File: src/rtl/matrix_operand_loader.sv
// matrix_operand_loader: fetches two 4x4 8-bit matrices (A, B) from word memory
// and packs each into a 128-bit column-major vector for dot_product.
//
// Ports:
//   i_clk, i_rst        clock, synchronous active-high reset
//   i_start             load request (sampled only in IDLE)
//   i_base_a, i_base_b  word addresses of A and B
//   o_mem_rd_en         read strobe
//   o_mem_addr          read word address
//   i_mem_rd_data       read data, valid one cycle after o_mem_rd_en
//   o_a_out, o_b_out    packed operands (element 0 in the MSB byte)
//   o_valid_out         operands complete and stable
//   i_ready_in          consumer accepts operands
//   o_busy              high outside IDLE
//   o_done              one-cycle pulse after the handshake
//
// Build option: define LOADER_TRANSPOSE_B_EN when B is stored row-major in
// memory; B is then transposed while packing so o_b_out stays column-major.
module matrix_operand_loader #(
    parameter int WIDTH_V    = 128,
    parameter int BITS_INDEX = 8,
    parameter int ADDR_W     = 16
) (
    input  logic                i_clk,
    input  logic                i_rst,
    input  logic                i_start,
    input  logic [ADDR_W-1:0]   i_base_a,
    input  logic [ADDR_W-1:0]   i_base_b,
    output logic                o_mem_rd_en,
    output logic [ADDR_W-1:0]   o_mem_addr,
    input  logic [31:0]         i_mem_rd_data,
    output logic [WIDTH_V-1:0]  o_a_out,
    output logic [WIDTH_V-1:0]  o_b_out,
    output logic                o_valid_out,
    input  logic                i_ready_in,
    output logic                o_busy,
    output logic                o_done
);

    typedef enum logic [1:0] {
        S_IDLE,
        S_FETCH,
        S_DRAIN,
        S_HOLD
    } state_t;

    state_t            r_state;
    logic [2:0]        r_cnt;       // index of the read issued this cycle
    logic [ADDR_W-1:0] r_base_b;
    logic              r_pend;      // a read response is on i_mem_rd_data
    logic [2:0]        r_pend_idx;  // which of the 8 words it is (bit 2 = B)

    always_ff @(posedge i_clk) begin
        if (i_rst) begin
            r_state     <= S_IDLE;
            r_cnt       <= '0;
            r_base_b    <= '0;
            r_pend      <= 1'b0;
            r_pend_idx  <= '0;
            o_mem_rd_en <= 1'b0;
            o_mem_addr  <= '0;
            o_a_out     <= '0;
            o_b_out     <= '0;
            o_valid_out <= 1'b0;
            o_busy      <= 1'b0;
            o_done      <= 1'b0;
        end else begin
            o_done     <= 1'b0;
            r_pend     <= o_mem_rd_en;
            r_pend_idx <= r_cnt;

            // Write the returning word into its four byte lanes only.
            if (r_pend) begin
                for (int w = 0; w < 4; w++) begin
                    if (r_pend_idx[1:0] == w[1:0]) begin
                        for (int i = 0; i < 4; i++) begin
                            if (!r_pend_idx[2]) begin
                                o_a_out[WIDTH_V-1-BITS_INDEX*(4*w+i) -: BITS_INDEX]
                                    <= i_mem_rd_data[BITS_INDEX*i +: BITS_INDEX];
                            end else begin
`ifdef LOADER_TRANSPOSE_B_EN
                                // row-major element (row w, col i) -> k = i*4 + w
                                o_b_out[WIDTH_V-1-BITS_INDEX*(4*i+w) -: BITS_INDEX]
                                    <= i_mem_rd_data[BITS_INDEX*i +: BITS_INDEX];
`else
                                o_b_out[WIDTH_V-1-BITS_INDEX*(4*w+i) -: BITS_INDEX]
                                    <= i_mem_rd_data[BITS_INDEX*i +: BITS_INDEX];
`endif
                            end
                        end
                    end
                end
            end

            unique case (r_state)
                S_IDLE: begin
                    if (i_start) begin
                        r_state     <= S_FETCH;
                        r_cnt       <= '0;
                        r_base_b    <= i_base_b;
                        o_mem_addr  <= i_base_a;
                        o_mem_rd_en <= 1'b1;
                        o_busy      <= 1'b1;
                    end
                end
                S_FETCH: begin
                    r_cnt <= r_cnt + 3'd1;
                    if (r_cnt == 3'd7) begin
                        o_mem_rd_en <= 1'b0;
                        r_state     <= S_DRAIN;
                    end else if (r_cnt == 3'd3) begin
                        o_mem_addr <= r_base_b;
                    end else begin
                        o_mem_addr <= o_mem_addr + ADDR_W'(1);
                    end
                end
                S_DRAIN: begin
                    // last word is captured on this same edge
                    o_valid_out <= 1'b1;
                    r_state     <= S_HOLD;
                end
                S_HOLD: begin
                    if (o_valid_out && i_ready_in) begin
                        o_valid_out <= 1'b0;
                        o_busy      <= 1'b0;
                        o_done      <= 1'b1;
                        r_state     <= S_IDLE;
                    end
                end
                default: r_state <= S_IDLE;
            endcase
        end
    end

endmodule
File: config.mk
export PLATFORM = asap7
export DESIGN_NAME = matrix_operand_loader
export DESIGN_NICKNAME = d
export VERILOG_FILES = /design/src/rtl/matrix_operand_loader.sv
export SDC_FILE = /design/constraint.sdc
export NUM_CORES = 1
export LEC_CHECK = 0
export BUFFER_PORTS_ARGS = -buffer_cell BUFx2_ASAP7_75t_R
export CORE_MARGIN = 1.2
export CORE_UTILIZATION = 59
export CORNER = TC
export DETAILED_ROUTE_END_ITERATION = 10
export PLACE_DENSITY_LB_ADDON = 0.12
export SLEW_MARGIN = 5
export SYNTH_ARGS = -nofsm -noshare
export SYNTH_HDL_FRONTEND = slang
export SYNTH_SLANG_ARGS = --single-unit
File: constraint.sdc
# times in ps, capacitances in fF
create_clock -name i_clk -period 600 [get_ports i_clk]
set_input_delay 90 -clock i_clk [delete_from_list [all_inputs] [get_ports i_clk]]
set_output_delay 90 -clock i_clk [all_outputs]
set_load 0.5 [all_outputs]
==> summary.txt, run 1 <==
Worst setup path
  – Cell repeated most along the worst path: NAND2x1
  – Critical path class: flip-flop to flip-flop
  – R2R cell count: 6
  – Crit. End Element: flip-flop
  – Crit path DAT: 449 ps
  – CP Data Required Time: 683 ps
  – Crit-path cells: INVx1, NAND2x1, OR3x1, BUFx6f, NAND2x1, OA211x2
  – Crit-path max FO: 34
  – CP peak stage delay: 127 ps
  – CP max stage cell: OR3x1
  – Crit start category: flip-flop

Place
  – Gpl congestion: 0.5589
  – Dpl hpwl: 2825 um
  – Port Buffer Count: 343
  – Placement Setup Slack: 243.0 ps

Cells and area
  – Layout area overhead: 17.00%
  – Final net count: 1757
  – Share of layout cells above drive strength 1: 0.4268
  – Antenna diodes: 0

Synthesis
  – Sequential element share of the synthesized area: 0.4863
  – Synth Flop Type: DFFHQNx1
  – Most common cell in the netlist: DFFHQNx1
  – Cell variety after synth: 28
  – Syn_nets: 1469
  – Post-synth top cells: 301 x DFFHQNx1, 294 x NAND2x1, 287 x INVx1
  – Post-synth top area cell: DFFHQNx1
  – Cell count after synthesis: 1401
  – Yosys warns: 1
  – Avg Inst Size Synth: 0.1288 sq um
  – Yosys top cell area share: 0.4863
  – Async S/R FF share, synth: 0
  – Mapped Area: 180.5 sq um
  – Top post-synthesis cells by area: DFFHQNx1 49%, OA211x2 18%, NAND2x1 14%
  – Number of synthesized register bits: 301

STA
  – Max Transition Viols Final: 0
  – Final hold vios: 0
  – Final Worst Setup Slack: 233.8 ps
  – # setup viols final: 0
  – Final setup skew: 6.365 ps
  – Fin crit share: 0.6104
  – Setup TNS: 0 ps
  – Hold slack: 27.39 ps
  – Worst-Margin Slew: 266.9 ps
  – Worst rel slew slack: 0.1660
  – RSZ-0062 raised after global routing: no
  – Tmin final: 366.2 ps
  – Highest clock rate: 2731 MHz

Pwr
  – Pwr dens: 5476 nW/um^2
  – P_leak: 212.8 nW
  – Maximum vdd drop: 1.682 mV

Detailed routing
  – M3 WL post-DR: 1827 um
  – DRC errors left: 0
  – Vias per inst: 7.210
  – Routed Antenna Nets: 0
  – Starting DRT DRC Count: 439
  – M4 Wirelength: 587 um
  – Via count: 13240
  – Wire length on M2: 1490 um
  – WL final: 4107 um
  – First-pass detailed-route iteration total: 4
  – Wire per inst: 2.237 um

Floorplan
  – Row count: 64
  – Core box area: 301.4 sq um
  – Die area: 395.6 sq um
  – Initial Util: 0.5989
  – I/O Pins: 344
  – DIE WIDTH: 19.89 um
  – Die Y: 19.89 um

Global route
  – Vias in the first global route: 11980
  – Final global-route overflow total: 0
  – Tot GR Track Use: 0.1209
  – First-pass GRT wire length: 6203 um
  – Largest net degree at the start of global routing: 130

Clock tree
  – Hold Buf Count CTS: 0
  – Post-CTS Setup Repair Bufs: 0
  – Worst-Skew Late Latency: 93 ps
  – Num Clock Sinks: 301
  – Clock slew at reported path FFs: 17 ps
  – TritonCTS clock tree: done
  – PostCTS Resize Cnt: 0
  – Clock root cell: BUFx4
  – Inserted Clock Buffers: 36
  – Max Buffers Root-to-Sink: 3
  – H-tree Lvls: 2

Hold path
  – Hold Path Depth: 2
  – Worst hold path type: input port to flip-flop

Job
  – Max-cap violations: 0

Run status
  – Status: complete, no violations
==> sequential cells by signal, summed over array words and instances, names as in the netlist <==
signal,flops
o_b_out,128
o_mem_addr,16
o_valid_out,1
o_mem_rd_en,1
r_state,2
r_base_b,16
r_cnt,3
o_a_out,128
o_busy,1
o_done,1
r_pend_idx,3
r_pend,1
==> metrics by stage <==
| stage | power [mW] | utilization | instances | cell area (sq um) |
|---|---|---|---|---|
| after floorplan | 0.6949 | - | 1401 | 180.5 |
| final | 1.156 | 0.7007 | 1836 | 211.2 |
| after detailed placement | 0.7234 | 0.6735 | 1779 | 203.0 |
| after global placement | 0.7228 | 0.6735 | 1779 | 203.0 |
| after global routing | 1.182 | 0.7007 | 1836 | 211.2 |
| after CTS | 1.158 | 0.7007 | 1836 | 211.2 |
==> report_power, final <==
part | leakage (nW) | switching [mW] | internal, mW
clock network | 10.6 | 0.203 | 0.249
logic | 136 | 0.0427 | 0.0384
registers | 66.2 | 0.0111 | 0.612
total | 213 | 0.256 | 0.900
==> cell families after synthesis <==
family                    after synthesis  share of synthesized area
AOI/OAI and AO/OA                     344                     0.2207
xor gates and xnor gates                6                   0.005331
buffers and inverters                 391                     0.1120
DFF                                   301                     0.4863
and+or+nand+nor                       359                     0.1758
==> layer usage <==
metal | GRT usage | vias to the layer above | part of all wire
M1 | - | 5120 | -
M2 | 0.2847 | 6890 | 0.36
M3 | 0.2288 | 1005 | 0.44
M4 | 0.04757 | 222 | 0.14
M5 | 0.03206 | 0 | 0.049
M6 | 0 | 0 | 0
M7 | 0 | - | 0
==> worst max-delay path, delay by kind of cell, from the launching register on <==
| family | cells | cell delay, ps |
|---|---|---|
| AOI/OAI and AO/OA | 1 | 37 |
| buffers and inverters | 2 | 82 |
| and+or+nand+nor | 3 | 161 |
| DFF | 1 | 65 |
==> worst paths after layout <==
path                    start  slack (ps)          end
hold reg to reg   o_mem_rd_en          67       r_pend
setup / recovery       r_pend         234  o_a_out[85]
setup reg to reg       r_pend         234  o_a_out[85]
hold / removal    i_base_b[5]          27  r_base_b[5]
==> layout by cell type, fill, tap and decap left out, types with 3 or more instances in the layout <==
cell	n
AND2x2	5
AND3x1	11
AO21x1	19
AO221x1	3
AO32x1	7
BUFx2	353
BUFx3	4
BUFx4	5
BUFx4f	8
BUFx6f	7
BUFx8	32
DFFHQNx1	301
INVx1	286
NAND2x1	294
NOR2x1	11
OA211x2	285
OA21x2	13
OAI21x1	9
OR2x2	7
OR3x1	16
OR4x1	10
OR5x1	3
XNOR2x2	4
==> final cells by class <==
type                       count  area, sq um
timing repair buffer         354        26.38
tap                          128        3.732
sequential                   301        87.77
inverter                     287        12.60
clock buffer                  57        8.179
multi-input combinational    709        72.52
fill                        1652        90.22
No activity file was read; power rests on OpenSTA's default activity.
==> run 2: changes to the inputs <==
--- a/config.mk
+++ b/config.mk
@@ -7,7 +7,7 @@
 export LEC_CHECK = 0
 export BUFFER_PORTS_ARGS = -buffer_cell BUFx2_ASAP7_75t_R
 export CORE_MARGIN = 1.2
-export CORE_UTILIZATION = 59
+export CORE_UTILIZATION = 49
 export CORNER = TC
 export DETAILED_ROUTE_END_ITERATION = 10
 export PLACE_DENSITY_LB_ADDON = 0.12
==> constraint.sdc (replaced) <==
# times in ps, capacitances in fF
create_clock -name i_clk -period 325 [get_ports i_clk]
set_input_delay 48.75 -clock i_clk [delete_from_list [all_inputs] [get_ports i_clk]]
set_output_delay 48.75 -clock i_clk [all_outputs]
set_load 0.5 [all_outputs]
==> run 2 against run 1 <==
  * Largest cell class unchanged
  * Register-to-register slack worse by 200 ps
  * Highest routed layer unchanged
  * Critical path depth shrank 1
  * Via count up 4.0%
  * Combinational power is 110% higher
  * Setup slack got worse by 200 ps
==> summary.txt, run 2 (synthesis gave the netlist of run 1 again) <==
Place
  – Placed Area: 205.5 sq um
  – Placement Setup Slack: 30.52 ps
  – Post-Place Cells: 1812
  – Gpl congestion: 0.5539
  – Dpl hpwl: 3024 um
  – Port Buffer Count: 343

Detailed routing
  – M3 WL post-DR: 2052 um
  – WL final: 4412 um
  – M4 Wirelength: 506 um
  – Vias per inst: 7.048
  – First-pass detailed-route iteration total: 4
  – Wire per inst: 2.259 um
  – Via count: 13770
  – Wire length on M2: 1662 um
  – Starting DRT DRC Count: 295
  – Routed Antenna Nets: 0
  – DRC errors left: 0

STA
  – Worst rel slew slack: 0.5855
  – Worst-Margin Slew: 132.6 ps
  – # setup viols final: 0
  – Final setup skew: 6.925 ps
  – RSZ-0062 raised after global routing: no
  – Final hold vios: 0
  – Highest clock rate: 3405 MHz
  – Final Worst Setup Slack: 31.31 ps
  – Max Transition Viols Final: 0
  – Tmin final: 293.7 ps
  – Setup TNS: 0 ps
  – Fin crit share: 0.9037
  – Hold slack: 5.601 ps

Floorplan
  – Core box area: 361.3 sq um
  – I/O Pins: 344
  – DIE WIDTH: 21.59 um
  – Initial Util: 0.4996
  – Die Y: 21.59 um
  – Row count: 70
  – Die area: 466.2 sq um

Clock tree
  – TritonCTS clock tree: done
  – Max Buffers Root-to-Sink: 3
  – H-tree Lvls: 2
  – Worst-Skew Late Latency: 96 ps
  – Inserted Clock Buffers: 36
  – Clock slew at reported path FFs: 16 ps
  – Num Clock Sinks: 301
  – Clock root cell: BUFx4

Global route
  – M4 Track Usage GR: 0.03879
  – M2 Track Usage GR: 0.2573
  – Vias in the first global route: 12350
  – Gr busiest metal: M2
  – Largest net degree at the start of global routing: 70
  – Final global-route overflow total: 0
  – GRT M3 Usage: 0.2140
  – First-pass GRT wire length: 6627 um
  – Tot GR Track Use: 0.1102

Pwr
  – Switching Power: 0.4909 mW
  – Clock power share: 0.413
  – Pwr dens: 10210 nW/um^2
  – Int Pwr: 1.761 mW
  – Tot Pwr: 2.252 mW
  – Maximum vdd drop: 3.394 mV
  – Reg power frac: 0.510
  – Comb power frac: 0.077
  – P_leak: 224.0 nW
  – Net Sw Frac: 0.2179

Cells and area
  – Fin util: 0.6106
  – Most frequent cells in the layout: 436 x BUFx2, 301 x DFFHQNx1, 294 x NAND2x1, 286 x INVx1, 285 x OA211x2
  – Final net count: 1855
  – Layout area overhead: 22.22%
  – Most common cell after layout, fill and taps aside: BUFx2
  – Fill count: 1939
  – Share of layout cells above drive strength 1: 0.4600
  – Design area: 220.6 sq um
  – Antenna diodes: 0
  – Largest regs: o_a_out (128), o_b_out (128)
  – Cell Count, Final, Fillers Out: 1953

Run status
  – Status: complete, no violations

Worst setup path
  – CP Data Required Time: 408 ps
  – Crit. End Element: flip-flop
  – Worst R2R Start: o_mem_addr[3]
  – Crit path DAT: 377 ps
  – Critical path class: flip-flop to flip-flop
  – Setup crit end: o_mem_addr[12]
  – R2R cell count: 5
  – Launch point of the critical path: o_mem_addr[3]
  – Crit start category: flip-flop
  – R2R setup slack: 31 ps
  – Crit-path max FO: 6
  – R2r endpoint: o_mem_addr[12]

Hold path
  – Worst hold path type: input port to flip-flop

Job
  – Max-cap violations: 0
## run 2: routing by layer
metal | up-vias | part of all wire
M1 | 5323 | -
M2 | 7237 | 0.38
M3 | 963 | 0.47
M4 | 242 | 0.11
M5 | 0 | 0.043
M6 | 0 | 0
M7 | - | 0
## run 2: power groups by stage
stage / clock [mW] / sequential [mW] / combinational (mW)
after global routing: 0.971 / 1.15 / 0.182
after global placement: 0 / 1.18 / 0.156
after CTS: 0.936 / 1.15 / 0.173
after detailed placement: 0 / 1.18 / 0.157
final: 0.930 / 1.15 / 0.173
after floorplan: 0 / 1.18 / 0.0994
## run 2: critical path, stage by stage, from the launching register on
cell and delay, ps:
DFFHQNx1 62, OR5x1 71, OR4x1 53, OR5x1 52, NAND2x1 15, OA211x2 26
## run 2: final cells by class
class,count,area [sq um],area share
Clock buffer,64,9.521,0.04316
Multi-Input combinational cell,709,72.52,0.3287
Sequential cell,301,87.77,0.3979
Tap cell,140,4.082,0.01851
Timing Repair Buffer,452,34.12,0.1546
Inverter,287,12.60,0.05710
## run 2: worst min path at each step
| stage | startpoint | to | depth (start not counted) |
|---|---|---|---|
| after floorplan | i_rst | o_done | 2 |
| after global placement | r_cnt[1] | r_pend_idx[1] | 1 |
| after detailed placement | r_cnt[1] | r_pend_idx[1] | 1 |
| after CTS | i_base_a[9] | o_mem_addr[9] | 4 |
| after global routing | i_base_a[14] | o_mem_addr[14] | 4 |
| final | i_base_a[10] | o_mem_addr[10] | 4 |
## run 2: what timing repair did
action / CTS / global route
hold buffers: 73 / 4
endpoints found under the hold margin: 265 / 4
gates resized for setup: 0 / 0
setup buffers: 0 / 0
==> run 3: changes to the inputs <==
--- a/config.mk
+++ b/config.mk
@@ -6,8 +6,10 @@
 export NUM_CORES = 1
 export LEC_CHECK = 0
 export BUFFER_PORTS_ARGS = -buffer_cell BUFx2_ASAP7_75t_R
+export CELL_PAD_IN_SITES_DETAIL_PLACEMENT = 0
+export CELL_PAD_IN_SITES_GLOBAL_PLACEMENT = 2
 export CORE_MARGIN = 1.2
-export CORE_UTILIZATION = 49
+export CORE_UTILIZATION = 31
 export CORNER = TC
 export DETAILED_ROUTE_END_ITERATION = 10
 export PLACE_DENSITY_LB_ADDON = 0.12
==> run 3 against run 2 <==
  * Combinational power down 3%
  * Cell count down 1.9%
  * Sequential power about the same
  * Largest cell class unchanged
==> summary.txt, run 3 (synthesis gave the netlist of run 1 again) <==
Clock tree
  – Max Buffers Root-to-Sink: 3
  – PostCTS Resize Cnt: 0
  – Hold Buf Count CTS: 27
  – Worst-Skew Late Latency: 91 ps
  – TritonCTS clock tree: done
  – Clock slew at reported path FFs: 16 ps
  – Num Clock Sinks: 301
  – H-tree Lvls: 1
  – Clock root cell: BUFx8
  – Inserted Clock Buffers: 19
  – Post-CTS Setup Repair Bufs: 0

Global route
  – Tot GR Track Use: 0.08310
  – Vias in the first global route: 12080
  – Final global-route overflow total: 0
  – Largest net degree at the start of global routing: 65
  – First-pass GRT wire length: 7377 um

Worst setup path
  – R2R cell count: 5
  – CP Data Required Time: 411 ps
  – Crit-path cells: OR5x1, OR3x1, OR3x1, AO221x1, OA211x2
  – Crit start category: flip-flop
  – Cell repeated most along the worst path: OR3x1
  – CP peak stage delay: 72 ps
  – R2R setup slack: 21 ps
  – CP max stage cell: OR5x1
  – Delay-heaviest family, CP: simple AND/OR/NAND/NOR gates
  – Worst R2R Start: o_mem_addr[3]
  – R2r endpoint: o_mem_addr[15]
  – Crit-path max FO: 7
  – WP depth: 5
  – Critical path class: flip-flop to flip-flop
  – Buf+Inv Stages, Crit Path: 0
  – Crit. End Element: flip-flop
  – Crit path DAT: 390 ps

STA
  – Worst rel slew slack: 0.5971
  – Max Transition Viols Final: 0
  – Tmin final: 303.6 ps
  – Setup TNS: 0 ps
  – Final setup skew: 9.303 ps
  – Fin crit share: 0.9340
  – Final Worst Setup Slack: 21.44 ps
  – # setup viols final: 0
  – Worst-Margin Slew: 128.9 ps
  – Highest clock rate: 3294 MHz
  – Final hold vios: 0
  – RSZ-0062 raised after global routing: no

Cells and area
  – Most common cell after layout, fill and taps aside: BUFx2
  – Final net count: 1797
  – Antenna diodes: 0
  – Largest regs: o_a_out (128), o_b_out (128)
  – Share of layout cells above drive strength 1: 0.4374
  – Layout area overhead: 20.18%
  – Most frequent cells in the layout: 378 x BUFx2, 301 x DFFHQNx1, 294 x NAND2x1, 286 x INVx1, 285 x OA211x2
  – Fill count: 2913
  – Design area: 216.9 sq um

Detailed routing
  – M3 WL post-DR: 2283 um
  – First-pass detailed-route iteration total: 4
  – Routed Antenna Nets: 0
  – Wire length on M2: 2139 um
  – Starting DRT DRC Count: 257
  – Via count: 13520
  – Vias per inst: 7.054
  – DRC errors left: 0
  – Wire per inst: 2.639 um
  – M4 Wirelength: 423 um
  – WL final: 5057 um

Place
  – Gpl congestion: 0.5482
  – Placed Area: 207.3 sq um
  – Dpl hpwl: 3534 um
  – Placement Setup Slack: 23.51 ps
  – Port Buffer Count: 343

Pwr
  – Reg power frac: 0.529
  – Switching Power: 0.5062 mW
  – Tot Pwr: 2.172 mW
  – P_leak: 221.3 nW
  – Maximum vdd drop: 3.606 mV
  – Pwr dens: 10010 nW/um^2
  – Clock power share: 0.394
  – Int Pwr: 1.666 mW
  – Comb power frac: 0.077
  – Net Sw Frac: 0.2330

Floorplan
  – Die Y: 26.53 um
  – I/O Pins: 344
  – Core box area: 572.2 sq um
  – Initial Util: 0.3154
  – Row count: 88
  – Die area: 703.8 sq um
  – DIE WIDTH: 26.53 um

Hold path
  – Worst hold path type: input port to flip-flop
  – Hold Path Depth: 2
  – Min-delay src: i_mem_rd_data[24]
  – Worst Hold Path EP: o_b_out[32]

Job
  – Max-cap violations: 0

Run status
  – Status: complete, no violations
run 3: cell count changes in the layout (fill, tap and decap cells not counted), sizes merged:
| cell | previous run | this run |
|---|---|---|
| BUF | 516 | 440 |
| INV | 287 | 290 |
run 3: how the worst max path moves through the flow:
stage                       start        endpoint
floorplan           o_mem_addr[1]  o_mem_addr[12]
global placement    o_mem_addr[3]  o_mem_addr[15]
detailed placement  o_mem_addr[3]  o_mem_addr[15]
CTS                 o_mem_addr[3]  o_mem_addr[15]
global route        o_mem_addr[3]  o_mem_addr[15]
finish              o_mem_addr[3]  o_mem_addr[15]
run 3: layout make-up:
| type | count | area (sq um) | area share |
|---|---|---|---|
| Clock buffer | 29 | 7.100 | 0.03273 |
| Timing Repair Buffer | 411 | 31.51 | 0.1452 |
| Tap cell | 176 | 5.132 | 0.02366 |
| Clock inverter | 3 | 0.2916 | 0.001344 |
| Sequential cell | 301 | 87.77 | 0.4046 |
| Inverter | 287 | 12.60 | 0.05807 |
| Multi-Input combinational cell | 709 | 72.52 | 0.3343 |
run 3: per-layer routing:
| metal | share of wire | track usage |
|---|---|---|
| M2 | 0.42 | 0.1989 |
| M7 | 0 | 0 |
| M5 | 0.042 | 0.02022 |
| M4 | 0.084 | 0.02924 |
| M6 | 0 | 0 |
| M3 | 0.45 | 0.1583 |
run 3: power by group through the flow:
stage	logic (mW)	clock network (mW)	registers, mW
finish	0.167	0.856	1.15
global route	0.177	0.902	1.15
CTS	0.169	0.871	1.15
detailed placement	0.162	0	1.19
global placement	0.163	0	1.19
floorplan	0.0994	0	1.18
run 3: per-stage QoR:
stage,util,hold WS [ps],std cells
floorplan,-,56.35,1401
global placement,0.3623,67.35,1854
detailed placement,0.3623,67.56,1854
CTS,0.3787,0.1228,1913
global route,0.3791,0.001284,1916
finish,0.3791,1.726,1916
